**config.mk**
```make
export PLATFORM = asap7
export DESIGN_NAME = lfsr_checker8
export DESIGN_NICKNAME = d
export VERILOG_FILES = /design/src/rtl/lfsr_checker8.sv
export SDC_FILE = /design/constraint.sdc
export NUM_CORES = 1
export LEC_CHECK = 0
export ABC_CLOCK_PERIOD_IN_PS = 574
export BUFFER_PORTS_ARGS = -buffer_cell BUFx4_ASAP7_75t_R
export CAP_MARGIN = 20
export CORE_ASPECT_RATIO = 1.25
export CORE_UTILIZATION = 60
export CORNER = WC
export DETAILED_ROUTE_END_ITERATION = 10
export PLACE_DENSITY = 0.86
export SLEW_MARGIN = 20
export SYNTH_ARGS = -nofsm -noshare
export SYNTH_HDL_FRONTEND = slang
export SYNTH_SLANG_ARGS = --single-unit
```
**constraint.sdc**
```tcl
# times in ps, capacitances in fF
create_clock -name CLK -period 574 [get_ports CLK]
set_input_delay 28.7 -clock CLK [delete_from_list [all_inputs] [get_ports CLK]]
set_output_delay 28.7 -clock CLK [all_outputs]
set_load 0.5 [all_outputs]
```
**src/rtl/lfsr_checker8.sv**
```systemverilog
// rtl/lfsr_checker8.sv - receive-side checker for the 8-bit Fibonacci LFSR stream
//
// Self-seeds a local reference from the incoming bits, acquires lock after
// LOCK_COUNT consecutive correct predictions, then free-runs the reference
// and counts bit errors. Too many errors within one observation window drop lock.
//
// Ports:
//   CLK        clock, all state updates on the rising edge
//   RESET      synchronous active-high reset, priority over every input
//   I          received serial bit
//   VALID      I carries a stream bit this cycle
//   CLEAR      clears ERR_COUNT (a coincident counted error leaves it at 1)
//   LOCKED     high while in the LOCKED state
//   ERR        one-cycle pulse per mismatched bit while LOCKED
//   ERR_COUNT  saturating count of LOCKED-state errors
//   STATE      0=SEED, 1=ACQUIRE, 2=LOCKED
module lfsr_checker8 #(
    parameter int LOCK_COUNT  = 16,
    parameter int WINDOW      = 32,
    parameter int UNLOCK_ERRS = 4,
    parameter int ERR_W       = 16
) (
    input  logic             CLK,
    input  logic             RESET,
    input  logic             I,
    input  logic             VALID,
    input  logic             CLEAR,
    output logic             LOCKED,
    output logic             ERR,
    output logic [ERR_W-1:0] ERR_COUNT,
    output logic [1:0]       STATE
);

    localparam logic [1:0] ST_SEED = 2'd0;
    localparam logic [1:0] ST_ACQ  = 2'd1;
    localparam logic [1:0] ST_LOCK = 2'd2;

    localparam int MC_W = $clog2(LOCK_COUNT + 1);
    localparam int WC_W = $clog2(WINDOW + 1);
    localparam int EC_W = $clog2(UNLOCK_ERRS + 1);

    localparam logic [MC_W-1:0] MATCH_LAST = MC_W'(LOCK_COUNT - 1);
    localparam logic [WC_W-1:0] WIN_LAST   = WC_W'(WINDOW - 1);
    localparam logic [EC_W-1:0] EW_LAST    = EC_W'(UNLOCK_ERRS - 1);

    // The prediction taps only reach back to h[4] and the bit shifted into
    // h[7] is never read afterwards, so only h[6:0] needs to be stored.
    logic [6:0]       h_q, h_d;
    logic [7:0]       h_new;
    logic [1:0]       state_q, state_d;
    logic [2:0]       seed_q, seed_d;
    logic [MC_W-1:0]  match_q, match_d;
    logic [WC_W-1:0]  win_q, win_d;
    logic [EC_W-1:0]  ew_q, ew_d;
    logic             err_q, err_d;
    logic [ERR_W-1:0] err_count_q, err_count_d;
    logic [ERR_W-1:0] count_base;
    logic             p;
    logic             miss;

    always_comb begin
        state_d     = state_q;
        h_d         = h_q;
        seed_d      = seed_q;
        match_d     = match_q;
        win_d       = win_q;
        ew_d        = ew_q;
        err_d       = 1'b0;
        p           = h_q[0] ^ h_q[2] ^ h_q[3] ^ h_q[4];
        miss        = I ^ p;
        h_new       = {h_q, I};
        // CLEAR is applied first so a coincident error lands on a zero base.
        count_base  = CLEAR ? '0 : err_count_q;
        err_count_d = count_base;

        if (VALID) begin
            case (state_q)
                ST_SEED: begin
                    h_d = h_new[6:0];
                    if (seed_q == 3'd7) begin
                        seed_d  = 3'd0;
                        match_d = '0;
                        if (|h_new) begin
                            state_d = ST_ACQ;
                        end
                    end else begin
                        seed_d = seed_q + 3'd1;
                    end
                end
                ST_ACQ: begin
                    h_d = {h_q[5:0], I};
                    if (!miss) begin
                        if (match_q == MATCH_LAST) begin
                            state_d = ST_LOCK;
                            match_d = '0;
                            win_d   = '0;
                            ew_d    = '0;
                        end else begin
                            match_d = match_q + MC_W'(1);
                        end
                    end else begin
                        state_d = ST_SEED;
                        seed_d  = 3'd0;
                        match_d = '0;
                    end
                end
                ST_LOCK: begin
                    // Shift the prediction, not I, so one flipped bit costs one error.
                    h_d = {h_q[5:0], p};
                    if (miss) begin
                        err_d = 1'b1;
                        if (count_base != '1) begin
                            err_count_d = count_base + ERR_W'(1);
                        end
                    end
                    // Unlock takes priority over window expiry on the same bit.
                    if (miss && (ew_q == EW_LAST)) begin
                        state_d = ST_SEED;
                        seed_d  = 3'd0;
                        match_d = '0;
                        win_d   = '0;
                        ew_d    = '0;
                    end else if (win_q == WIN_LAST) begin
                        win_d = '0;
                        ew_d  = '0;
                    end else begin
                        win_d = win_q + WC_W'(1);
                        if (miss) begin
                            ew_d = ew_q + EC_W'(1);
                        end
                    end
                end
                default: begin
                    state_d = ST_SEED;
                    seed_d  = 3'd0;
                    match_d = '0;
                end
            endcase
        end
    end

    always_ff @(posedge CLK) begin
        if (RESET) begin
            h_q         <= '0;
            state_q     <= ST_SEED;
            seed_q      <= '0;
            match_q     <= '0;
            win_q       <= '0;
            ew_q        <= '0;
            err_q       <= 1'b0;
            err_count_q <= '0;
        end else begin
            h_q         <= h_d;
            state_q     <= state_d;
            seed_q      <= seed_d;
            match_q     <= match_d;
            win_q       <= win_d;
            ew_q        <= ew_d;
            err_q       <= err_d;
            err_count_q <= err_count_d;
        end
    end

    assign LOCKED    = (state_q == ST_LOCK);
    assign ERR       = err_q;
    assign ERR_COUNT = err_count_q;
    assign STATE     = state_q;

endmodule

```
==> results of run 1 <==
## per-stage QoR
stage / area, um2 / setup WS (ps) / power [mW]
2_1_floorplan: 37.3 / 90.0 / 0.0894
3_3_place_gp: 39.4 / 74.9 / 0.0893
3_5_place_dp: 39.4 / 67.6 / 0.0896
4_1_cts: 40.1 / 62.0 / 0.119
5_1_grt: 40.1 / 44.8 / 0.122
6_report: 40.1 / 56.0 / 0.119
## final cells by class
type | instances | area, um2 | area share [%]
clock inverter | 2 | 0.146 | 0.364
inverter | 45 | 1.97 | 4.91
tap | 64 | 1.87 | 4.65
clock buffer | 6 | 0.437 | 1.09
sequential | 43 | 12.5 | 31.3
multi-input combinational | 196 | 20.5 | 51.2
timing repair buffer | 26 | 2.61 | 6.51
## tightest hold or removal path: cells and delay by family
family	cells	cell delay, ps
AOI/OAI and AO/OA	1	21
buffers and inverters	2	66
## power by group
part / switching (mW) / leakage, nW / internal [mW] / total (mW)
clock network: 0.0225 / 7.78 / 0.00954 / 0.0321
logic: 0.00920 / 435 / 0.00533 / 0.0150
registers: 0.00111 / 110 / 0.0706 / 0.0718
total: 0.0328 / 553 / 0.0854 / 0.119
## flip-flops by register name, indices dropped and copies added (netlist names)
name,cells
ERR,1
ERR_COUNT,16
STATE,2
ew_q,3
h_q,7
match_q,5
seed_q,3
win_q,6
## layout by cell type (no fill, tap or decap)
master | synthesis | layout
INVx3 | 0 | 2
OA21x2 | 12 | 12
OA31x2 | 1 | 1
XNOR2x2 | 13 | 13
OR5x1 | 4 | 4
AND2x2 | 21 | 21
AND3x1 | 18 | 18
NOR3x1 | 2 | 2
BUFx4 | 0 | 24
AND4x1 | 6 | 6
AO221x1 | 2 | 2
AND5x1 | 6 | 6
OR2x2 | 8 | 8
NOR2x1 | 11 | 11
OR4x1 | 17 | 17
OR3x2 | 1 | 1
AO32x1 | 7 | 7
OA211x2 | 12 | 12
BUFx3 | 2 | 1
OR3x1 | 23 | 23
AOI211x1 | 1 | 1
BUFx2 | 22 | 7
AND2x4 | 1 | 1
NAND2x1 | 11 | 11
DFFHQNx1 | 43 | 43
INVx1 | 45 | 45
OAI21x1 | 9 | 9
XNOR2x1 | 3 | 3
AO21x1 | 7 | 7
## worst paths after layout
check,endpoint,slack [ps],cells past startpoint
worst min register to register,ERR_COUNT[3],82,1
worst min-delay path,h_q[0],8,3
worst max register to register,ERR_COUNT[1],56,6
worst max-delay path,ERR_COUNT[1],56,6
## kinds of logic after synthesis
kind of cell	share of synthesized area [%]
DFF	33.7
AOI/OAI and AO/OA	15.5
xor gates and xnor gates	7.01
and+or+nand+nor	32.6
buffers and inverters	11.2
## routing by layer
| metal | GRT usage, % | vias up |
|---|---|---|
| M1 | - | 1070 |
| M2 | 17.4 | 1371 |
| M3 | 18.9 | 127 |
| M4 | 2.52 | 17 |
| M5 | 2.56 | 0 |
| M6 | 0 | 0 |
| M7 | 0 | - |
==> out/metrics.cfg, run 1 <==
[logic_synthesis]
seq_area_frac_synth_pct=33.7
yosys-top-cells-count=INVx1, DFFHQNx1, OR3x1
postSynthCellCount=311
synth.largest_area_cell=DFFHQNx1
async_reset_ff_share_pct=0
yosysUniqueCellTypes=28
syn_area_um2=37.3
yosysMostFrequentCell=INVx1
synth_nets=316
synth_top_cell_area_share_pct=33.7
yosysWarnings=1
synth_area_leaders=DFFHQNx1, XNOR2x2, OR3x1, INVx1, AND2x2
ys_dominant_reg_cell=DFFHQNx1
syn_avg_cell_area_um2=0.120
ys_ff_latch=43

[detailed_routing]
wl_per_cell_um=1.67
top_layer_used=M5
via_per_inst=6.77
detail-route-antenna-nets=0
drt_first_pass_iters=3
totalWireLength_um=638
wl_m4_um=51
drc=0
vias=2585
drt_iter0_markers=39
wl_m3_um=343
m2Wirelength_um=227

[layout]
fillers=348
drive_gt1_share_pct=32.4
final_nets=322
num_antenna_cells=0
final_util_pct=66.1
area_delta_synth_final_pct=7.63
fin_cells=382

[global_routing]
grt_max_degree=27
grt_usage_pct=8.56
grt_pass1_wl_mm=1.08
grt_pass1_vias=2478
grt-ovfl-total=0

[clocking]
cts-buffers-inserted=5
cts_tree=built
clock_sinks=43
ctsResizeCount=0
cts.path.max_buffers=2
htree_levels=2
hold_buffers=1
clkTransAtPathRegs_ps=63
root_buffer=BUFx2
postCtsSetupBuffers=0
worstSkewPairLatency_ps=84

[sta]
final_max_slew_viol_count=0
clock-skew-final_ps=10.5
rsz0062_at_grt=no
finalSetupViolCount=0
worstMarginPinSlew_ps=142
min_period_over_period_pct=90.2
max-slew-margin-rel_pct=55.7
fin_hold_ws_ps=7.54
fin_crit_ps=518
setup_tns_ps=0
hold_viol=0
max_freq_mhz=1930

[run]
maxCapViolCount=0

[worst_setup_path]
endpoint_kind=flip-flop
path_delay_family=simple AND/OR/NAND/NOR gates
slowest_stage=DFFHQNx1
worst-path-buf-inv=0
crit_start=ERR_COUNT[2]
start_kind=flip-flop
required_ps=644
path_class=reg2reg
r2r-start=ERR_COUNT[2]
crit_chain=OR5x1 > OR3x1 > NOR3x1 > OR3x2 > OA21x2 > OA21x2
cp_max_fo=9
path_common_cell=OA21x2
worstPathArrival_ps=588
worst_path_largest_cell_delay_ps=109

[floorplan]
start_util_pct=61.4
die_w_um=9.05
die_h_um=10.8
die_area_um2=97.8
coreArea_um2=60.7
rows=32
io-pin-count=25

[place]
dp_cells=373
place.detailed.hpwl_um=470
port_buffers=24
place_congestion=0.568

[power]
p_leak_nw=553
p_per_area_nw_per_um2=2960
vdd_ir_drop_max_mv=0.794

[outcome]
status=completed

[worst_hold_path]
hp-class=in2reg
hold_start=RESET

Note: power is estimated with default switching activity, not from simulation.
==> inputs of run 2 (changes only) <==
- ABC_CLOCK_PERIOD_IN_PS: 574 -> 520
- clock period: 574 -> 520 ps (I/O delays scaled with it)
==> run 2 against run 1 <==
Against the previous run:
- sequential cell count is the same
- clock skew grew 0.19 ps
- maximum frequency grew 2.9%
- cell count grew 2.4%
- clock power grew 110%
- design area grew 3.6%
- non-clock buffer count grew 9
- core utilization grew 2.4 points
- die area is the same
- global-route usage shrank 0.19 points
- hold slack gained 4.8 ps
- largest cell class unchanged
- highest routed layer unchanged
==> out/metrics.cfg, run 2 (synthesis gave the netlist of run 1 again) <==
[layout]
final_area_um2=41.6  ; +3.6%
final_util_pct=68.5  ; +2.4 points
largest_register_ffs=16  ; unchanged
final_cell_mix=INVx1, DFFHQNx1, BUFx4, OR3x1, AND2x2
area_delta_synth_final_pct=11.5
final_common_cell=INVx1
fin_cells=391  ; +2.4%
fillers=314  ; -9.8%
final_nets=331  ; +2.8%
num_antenna_cells=0  ; unchanged
drive_gt1_share_pct=34.3  ; +1.9 points

[floorplan]
die_area_um2=97.8  ; unchanged
io-pin-count=25  ; unchanged
start_util_pct=61.4  ; unchanged
coreArea_um2=60.7  ; unchanged
die_w_um=9.05  ; unchanged
rows=32  ; unchanged
die_h_um=10.8  ; unchanged

[power]
p_per_area_nw_per_um2=3940  ; +33%
vdd_ir_drop_max_mv=2.06  ; +160%
p_leak_nw=584  ; +5.7%

[place]
dp_cells=381  ; +2.1%
port_buffers=24  ; unchanged
place_congestion=0.568  ; unchanged
place.detailed.hpwl_um=466  ; -0.75%
post_dp_cell_area_um2=40.1  ; +1.6%
preCtsSetupSlack_ps=33.2  ; -34.4 ps

[worst_setup_path]
worstPathArrival_ps=565  ; -23 ps
endpoint_kind=flip-flop
rrSetupSlack_ps=16  ; -40 ps
start_kind=flip-flop
cp_max_fo=18  ; +9
r2r-start=h_q[3]
required_ps=581  ; -63 ps
r2r_end=ERR_COUNT[8]
path_class=reg2reg
ff2ff_path_depth=6  ; unchanged

[clocking]
clock_sinks=43  ; unchanged
cts.path.max_buffers=2  ; unchanged
clkTransAtPathRegs_ps=68  ; +5 ps
worstSkewPairLatency_ps=86  ; +2 ps
root_buffer=BUFx2
postCtsSetupBuffers=0  ; unchanged
htree_levels=2  ; unchanged
cts-buffers-inserted=5  ; unchanged
cts_tree=built

[detailed_routing]
m2Wirelength_um=229  ; +0.88%
wl_m3_um=338  ; -1.5%
totalWireLength_um=634  ; -0.63%
via_per_inst=6.80  ; +0.42%
detail-route-antenna-nets=0  ; unchanged
drc=0  ; unchanged
drt_first_pass_iters=4  ; +1
wl_per_cell_um=1.62  ; -2.9%
drt_iter0_markers=131  ; +240%
vias=2657  ; +2.8%
wl_m4_um=49  ; -3.9%

[sta]
fin_crit_ps=504  ; -14.4 ps
fin_ws_ps=16.4  ; -39.6 ps
max_freq_mhz=1990  ; +2.9%
finalSetupViolCount=0  ; unchanged
min_period_over_period_pct=96.8  ; +6.6 points
rsz0062_at_grt=no
setup_tns_ps=0  ; unchanged
final_max_slew_viol_count=0  ; unchanged
worstMarginPinSlew_ps=120  ; -21.5 ps
max-slew-margin-rel_pct=62.4  ; +6.7 points
hold_viol=0  ; unchanged
clock-skew-final_ps=10.7  ; +0.186 ps

[worst_hold_path]
hold_start=I
holdPathStages=4  ; +1
min_to=h_q[0]
hp-class=in2reg

[outcome]
status=completed

[global_routing]
grt_max_degree=30  ; +11%
grt_usage_pct=8.37  ; -0.19 points
grt_pass1_wl_mm=1.06  ; -1.6%
grt_pass1_vias=2487  ; +0.36%
grt-ovfl-total=0  ; unchanged

[run]
maxCapViolCount=0  ; unchanged

run 2: changes by cell type in the layout (fill, tap and decap cells not counted), sizes merged:
cell	change
BUF	+10
INV	-1
run 2: repair_timing:
action / in CTS / in global routing
hold endpoints to repair: 4 / 0
resized for setup: 0 / 0
hold buffers: 2 / 0
run 2: worst max-delay path by stage:
stage | to | start
after floorplan | ERR_COUNT[4] | h_q[0]
after global placement | ERR_COUNT[3] | h_q[3]
after detailed placement | ERR_COUNT[4] | h_q[3]
after CTS | ERR_COUNT[8] | h_q[3]
after global routing | ERR_COUNT[8] | h_q[3]
final | ERR_COUNT[8] | h_q[3]
run 2: through the flow:
step | hold slack (ps) | total power [mW]
5_1_grt | 7.98 | 0.168
6_report | 12.4 | 0.164
4_1_cts | 10.2 | 0.164
3_3_place_gp | 78.0 | 0.0989
2_1_floorplan | 63.3 | 0.0987
3_5_place_dp | 77.8 | 0.0991
run 2: critical path, cell delays in order, from the launching register on:
cell and delay, ps:
DFFHQNx1 110, XNOR2x2 67, XNOR2x1 40, XNOR2x2 95, OR3x2 83, OR4x1 68
OAI21x1 15
run 2: where the power goes:
group          switching (mW)  total [mW]  leakage, nW  internal [mW]
clock                  0.0282      0.0674         26.6         0.0392
sequential            0.00103      0.0791          110         0.0780
combinational          0.0106      0.0173          447        0.00627
run 2: metal layers:
metal / vias to the layer above / track usage [%] / part of all wire [%]
M7: - / 0 / 0
M6: 0 / 0 / 0
M5: 0 / 2.16 / 2.5
M4: 16 / 2.39 / 7.7
M3: 142 / 18.5 / 53
M2: 1412 / 17.4 / 36
M1: 1087 / - / -
run 2: layout make-up:
| type | count | area, um2 | share of cell area [%] |
|---|---|---|---|
| Clock buffer | 7 | 1.24 | 2.98 |
| Multi-Input combinational cell | 196 | 20.5 | 49.4 |
| Clock inverter | 1 | 0.117 | 0.281 |
| Tap cell | 64 | 1.87 | 4.49 |
| Inverter | 45 | 1.97 | 4.74 |
| Sequential cell | 43 | 12.5 | 30.2 |
| Timing Repair Buffer | 35 | 3.30 | 7.93 |
==> inputs of run 3 (changes only) <==
- CTS_BUF_LIST: unset -> BUFx4_ASAP7_75t_R
==> run 3 against run 2 <==
Against the previous run:
- sequential share of layout area grew 0.46 points
- die area did not move
- global-route usage fell by 0.061 points
- sequential cell count stayed put
- register-to-register slack improved by 9 ps
- power decreased by 14%
- critical endpoint unchanged
==> out/metrics.cfg, run 3 (synthesis gave the netlist of run 1 again) <==
[detailed_routing]
wl_m4_um=57  ; +16%
detail-route-antenna-nets=0  ; unchanged
m2Wirelength_um=220  ; -3.9%
via_per_inst=6.87  ; +1.2%
drt_iter0_markers=124  ; -5.3%
drt_first_pass_iters=4  ; unchanged
wl_per_cell_um=1.61  ; -0.85%
totalWireLength_um=627  ; -1.1%
drc=0  ; unchanged
vias=2681  ; +0.90%
wl_m3_um=330  ; -2.4%

[worst_setup_path]
start_kind=flip-flop
rrSetupSlack_ps=25  ; +9 ps
worst_path_largest_cell_delay_ps=103  ; -7 ps
worstPathArrival_ps=555  ; -10 ps
endpoint_kind=flip-flop
r2r_end=ERR_COUNT[8]
r2r-start=h_q[3]
cp_max_fo=18  ; unchanged
slowest_stage=DFFHQNx1
path_delay_family=XOR/XNOR gates
ff2ff_path_depth=6  ; unchanged
required_ps=580  ; about the same
path_common_cell=XNOR2x2
path_class=reg2reg
crit_chain=XNOR2x2 > XNOR2x1 > XNOR2x2 > OR3x2 > OR4x1 > OAI21x1
worst-path-buf-inv=0  ; unchanged

[sta]
rsz0062_at_grt=no
max-slew-margin-rel_pct=62.8  ; +0.38 points
fin_crit_ps=495  ; -8.80 ps
max_freq_mhz=2020  ; +1.8%
clock-skew-final_ps=6.02  ; -4.64 ps
min_period_over_period_pct=95.1  ; -1.7 points
hold_viol=0  ; unchanged
finalSetupViolCount=0  ; unchanged
final_max_slew_viol_count=0  ; unchanged
fin_ws_ps=25.2  ; +8.80 ps
setup_tns_ps=0  ; unchanged
worstMarginPinSlew_ps=119  ; -1.22 ps

[clocking]
postCtsSetupBuffers=0  ; unchanged
hold_buffers=1  ; -1
cts-buffers-inserted=5  ; unchanged
cts.path.max_buffers=2  ; unchanged
ctsResizeCount=0  ; unchanged
root_buffer=BUFx4
worstSkewPairLatency_ps=84  ; -3 ps
cts_tree=built
clock_sinks=43  ; unchanged
htree_levels=2  ; unchanged
clkTransAtPathRegs_ps=40  ; -27 ps

[worst_hold_path]
hp-class=in2reg
hold_start=RESET
min_to=h_q[0]
holdPathStages=3  ; -1

[floorplan]
die_h_um=10.8  ; unchanged
rows=32  ; unchanged
die_w_um=9.05  ; unchanged
start_util_pct=61.4  ; unchanged
die_area_um2=97.8  ; unchanged
coreArea_um2=60.7  ; unchanged
io-pin-count=25  ; unchanged

[global_routing]
grt_max_degree=30  ; unchanged
grt_pass1_vias=2502  ; +0.60%
grt_use_m3_pct=18.1  ; -0.40 points
globalRoutem4Util_pct=2.61  ; +0.22 points
grt-ovfl-total=0  ; unchanged
grt_usage_pct=8.31  ; -0.061 points
top_usage_layer=M3
grt_pass1_wl_mm=1.06  ; -0.28%
grt_util_m2_pct=17.2  ; -0.24 points

[place]
port_buffers=24  ; unchanged
place_congestion=0.568  ; unchanged
preCtsSetupSlack_ps=33.2  ; unchanged
place.detailed.hpwl_um=466  ; unchanged

[layout]
largest_register_ffs=16  ; unchanged
area_delta_synth_final_pct=9.86
final_common_cell=INVx1
final_cell_mix=INVx1, DFFHQNx1, BUFx4, OR3x1, AND2x2
final_nets=330  ; -0.30%
drive_gt1_share_pct=34.0  ; -0.20 points
num_antenna_cells=0  ; unchanged

[run]
maxCapViolCount=0  ; unchanged

[power]
p_per_area_nw_per_um2=3430  ; -13%
vdd_ir_drop_max_mv=1.47  ; -29%
p_leak_nw=570  ; -2.5%

[outcome]
status=completed

==> run 3: cell count changes in the layout (fill, tap and decap cells not counted) <==
| cell | change |
|---|---|
| BUFx2 | -6 |
| BUFx4 | +5 |
| BUFx24 | -2 |
| INVx4 | +2 |
==> run 3: worst max-delay path by stage <==
| stage | startpoint | to | depth (start not counted) |
|---|---|---|---|
| 6_report | h_q[3] | ERR_COUNT[8] | 6 |
| 5_1_grt | h_q[3] | ERR_COUNT[8] | 6 |
| 4_1_cts | h_q[3] | ERR_COUNT[8] | 6 |
| 3_5_place_dp | h_q[3] | ERR_COUNT[4] | 6 |
| 3_3_place_gp | h_q[3] | ERR_COUNT[3] | 6 |
| 2_1_floorplan | h_q[0] | ERR_COUNT[4] | 7 |
==> run 3: per-layer routing <==
metal	up-vias	part of all wire, %
M3	159	53
M7	-	0
M4	17	9.1
M1	1085	-
M5	0	2.7
M6	0	0
M2	1420	35
==> run 3: final cells by class <==
type / instances / area, um2
clock buffer: 5 / 0.510
fill: 322 / 19.7
multi-input combinational: 196 / 20.5
tap: 64 / 1.87
sequential: 43 / 12.5
inverter: 45 / 1.97
clock inverter: 3 / 0.292
timing repair buffer: 34 / 3.22
==> run 3: power breakdown <==
part | total [mW] | internal, mW | switching, mW | leakage, nW
sequential | 0.0790 | 0.0779 | 0.00103 | 110
clock | 0.0443 | 0.0164 | 0.0279 | 13.2
combinational | 0.0171 | 0.00620 | 0.0104 | 446
total | 0.140 | 0.100 | 0.0393 | 570
==> run 3: per-stage QoR <==
step	utilization (%)	cell area (um2)	total power [mW]	hold slack, ps	cells
global placement	66.0	40.1	0.0989	78.0	381
global route	67.5	40.9	0.145	2.92	390
finish	67.5	40.9	0.140	5.97	390
floorplan	-	37.3	0.0987	63.3	311
CTS	67.5	40.9	0.141	5.20	390
detailed placement	66.0	40.1	0.0991	77.8	381
==> run 3: tightest hold or removal path: stages <==
cell      delay (ps)
BUFx2             19
BUFx4             47
AOI211x1          20
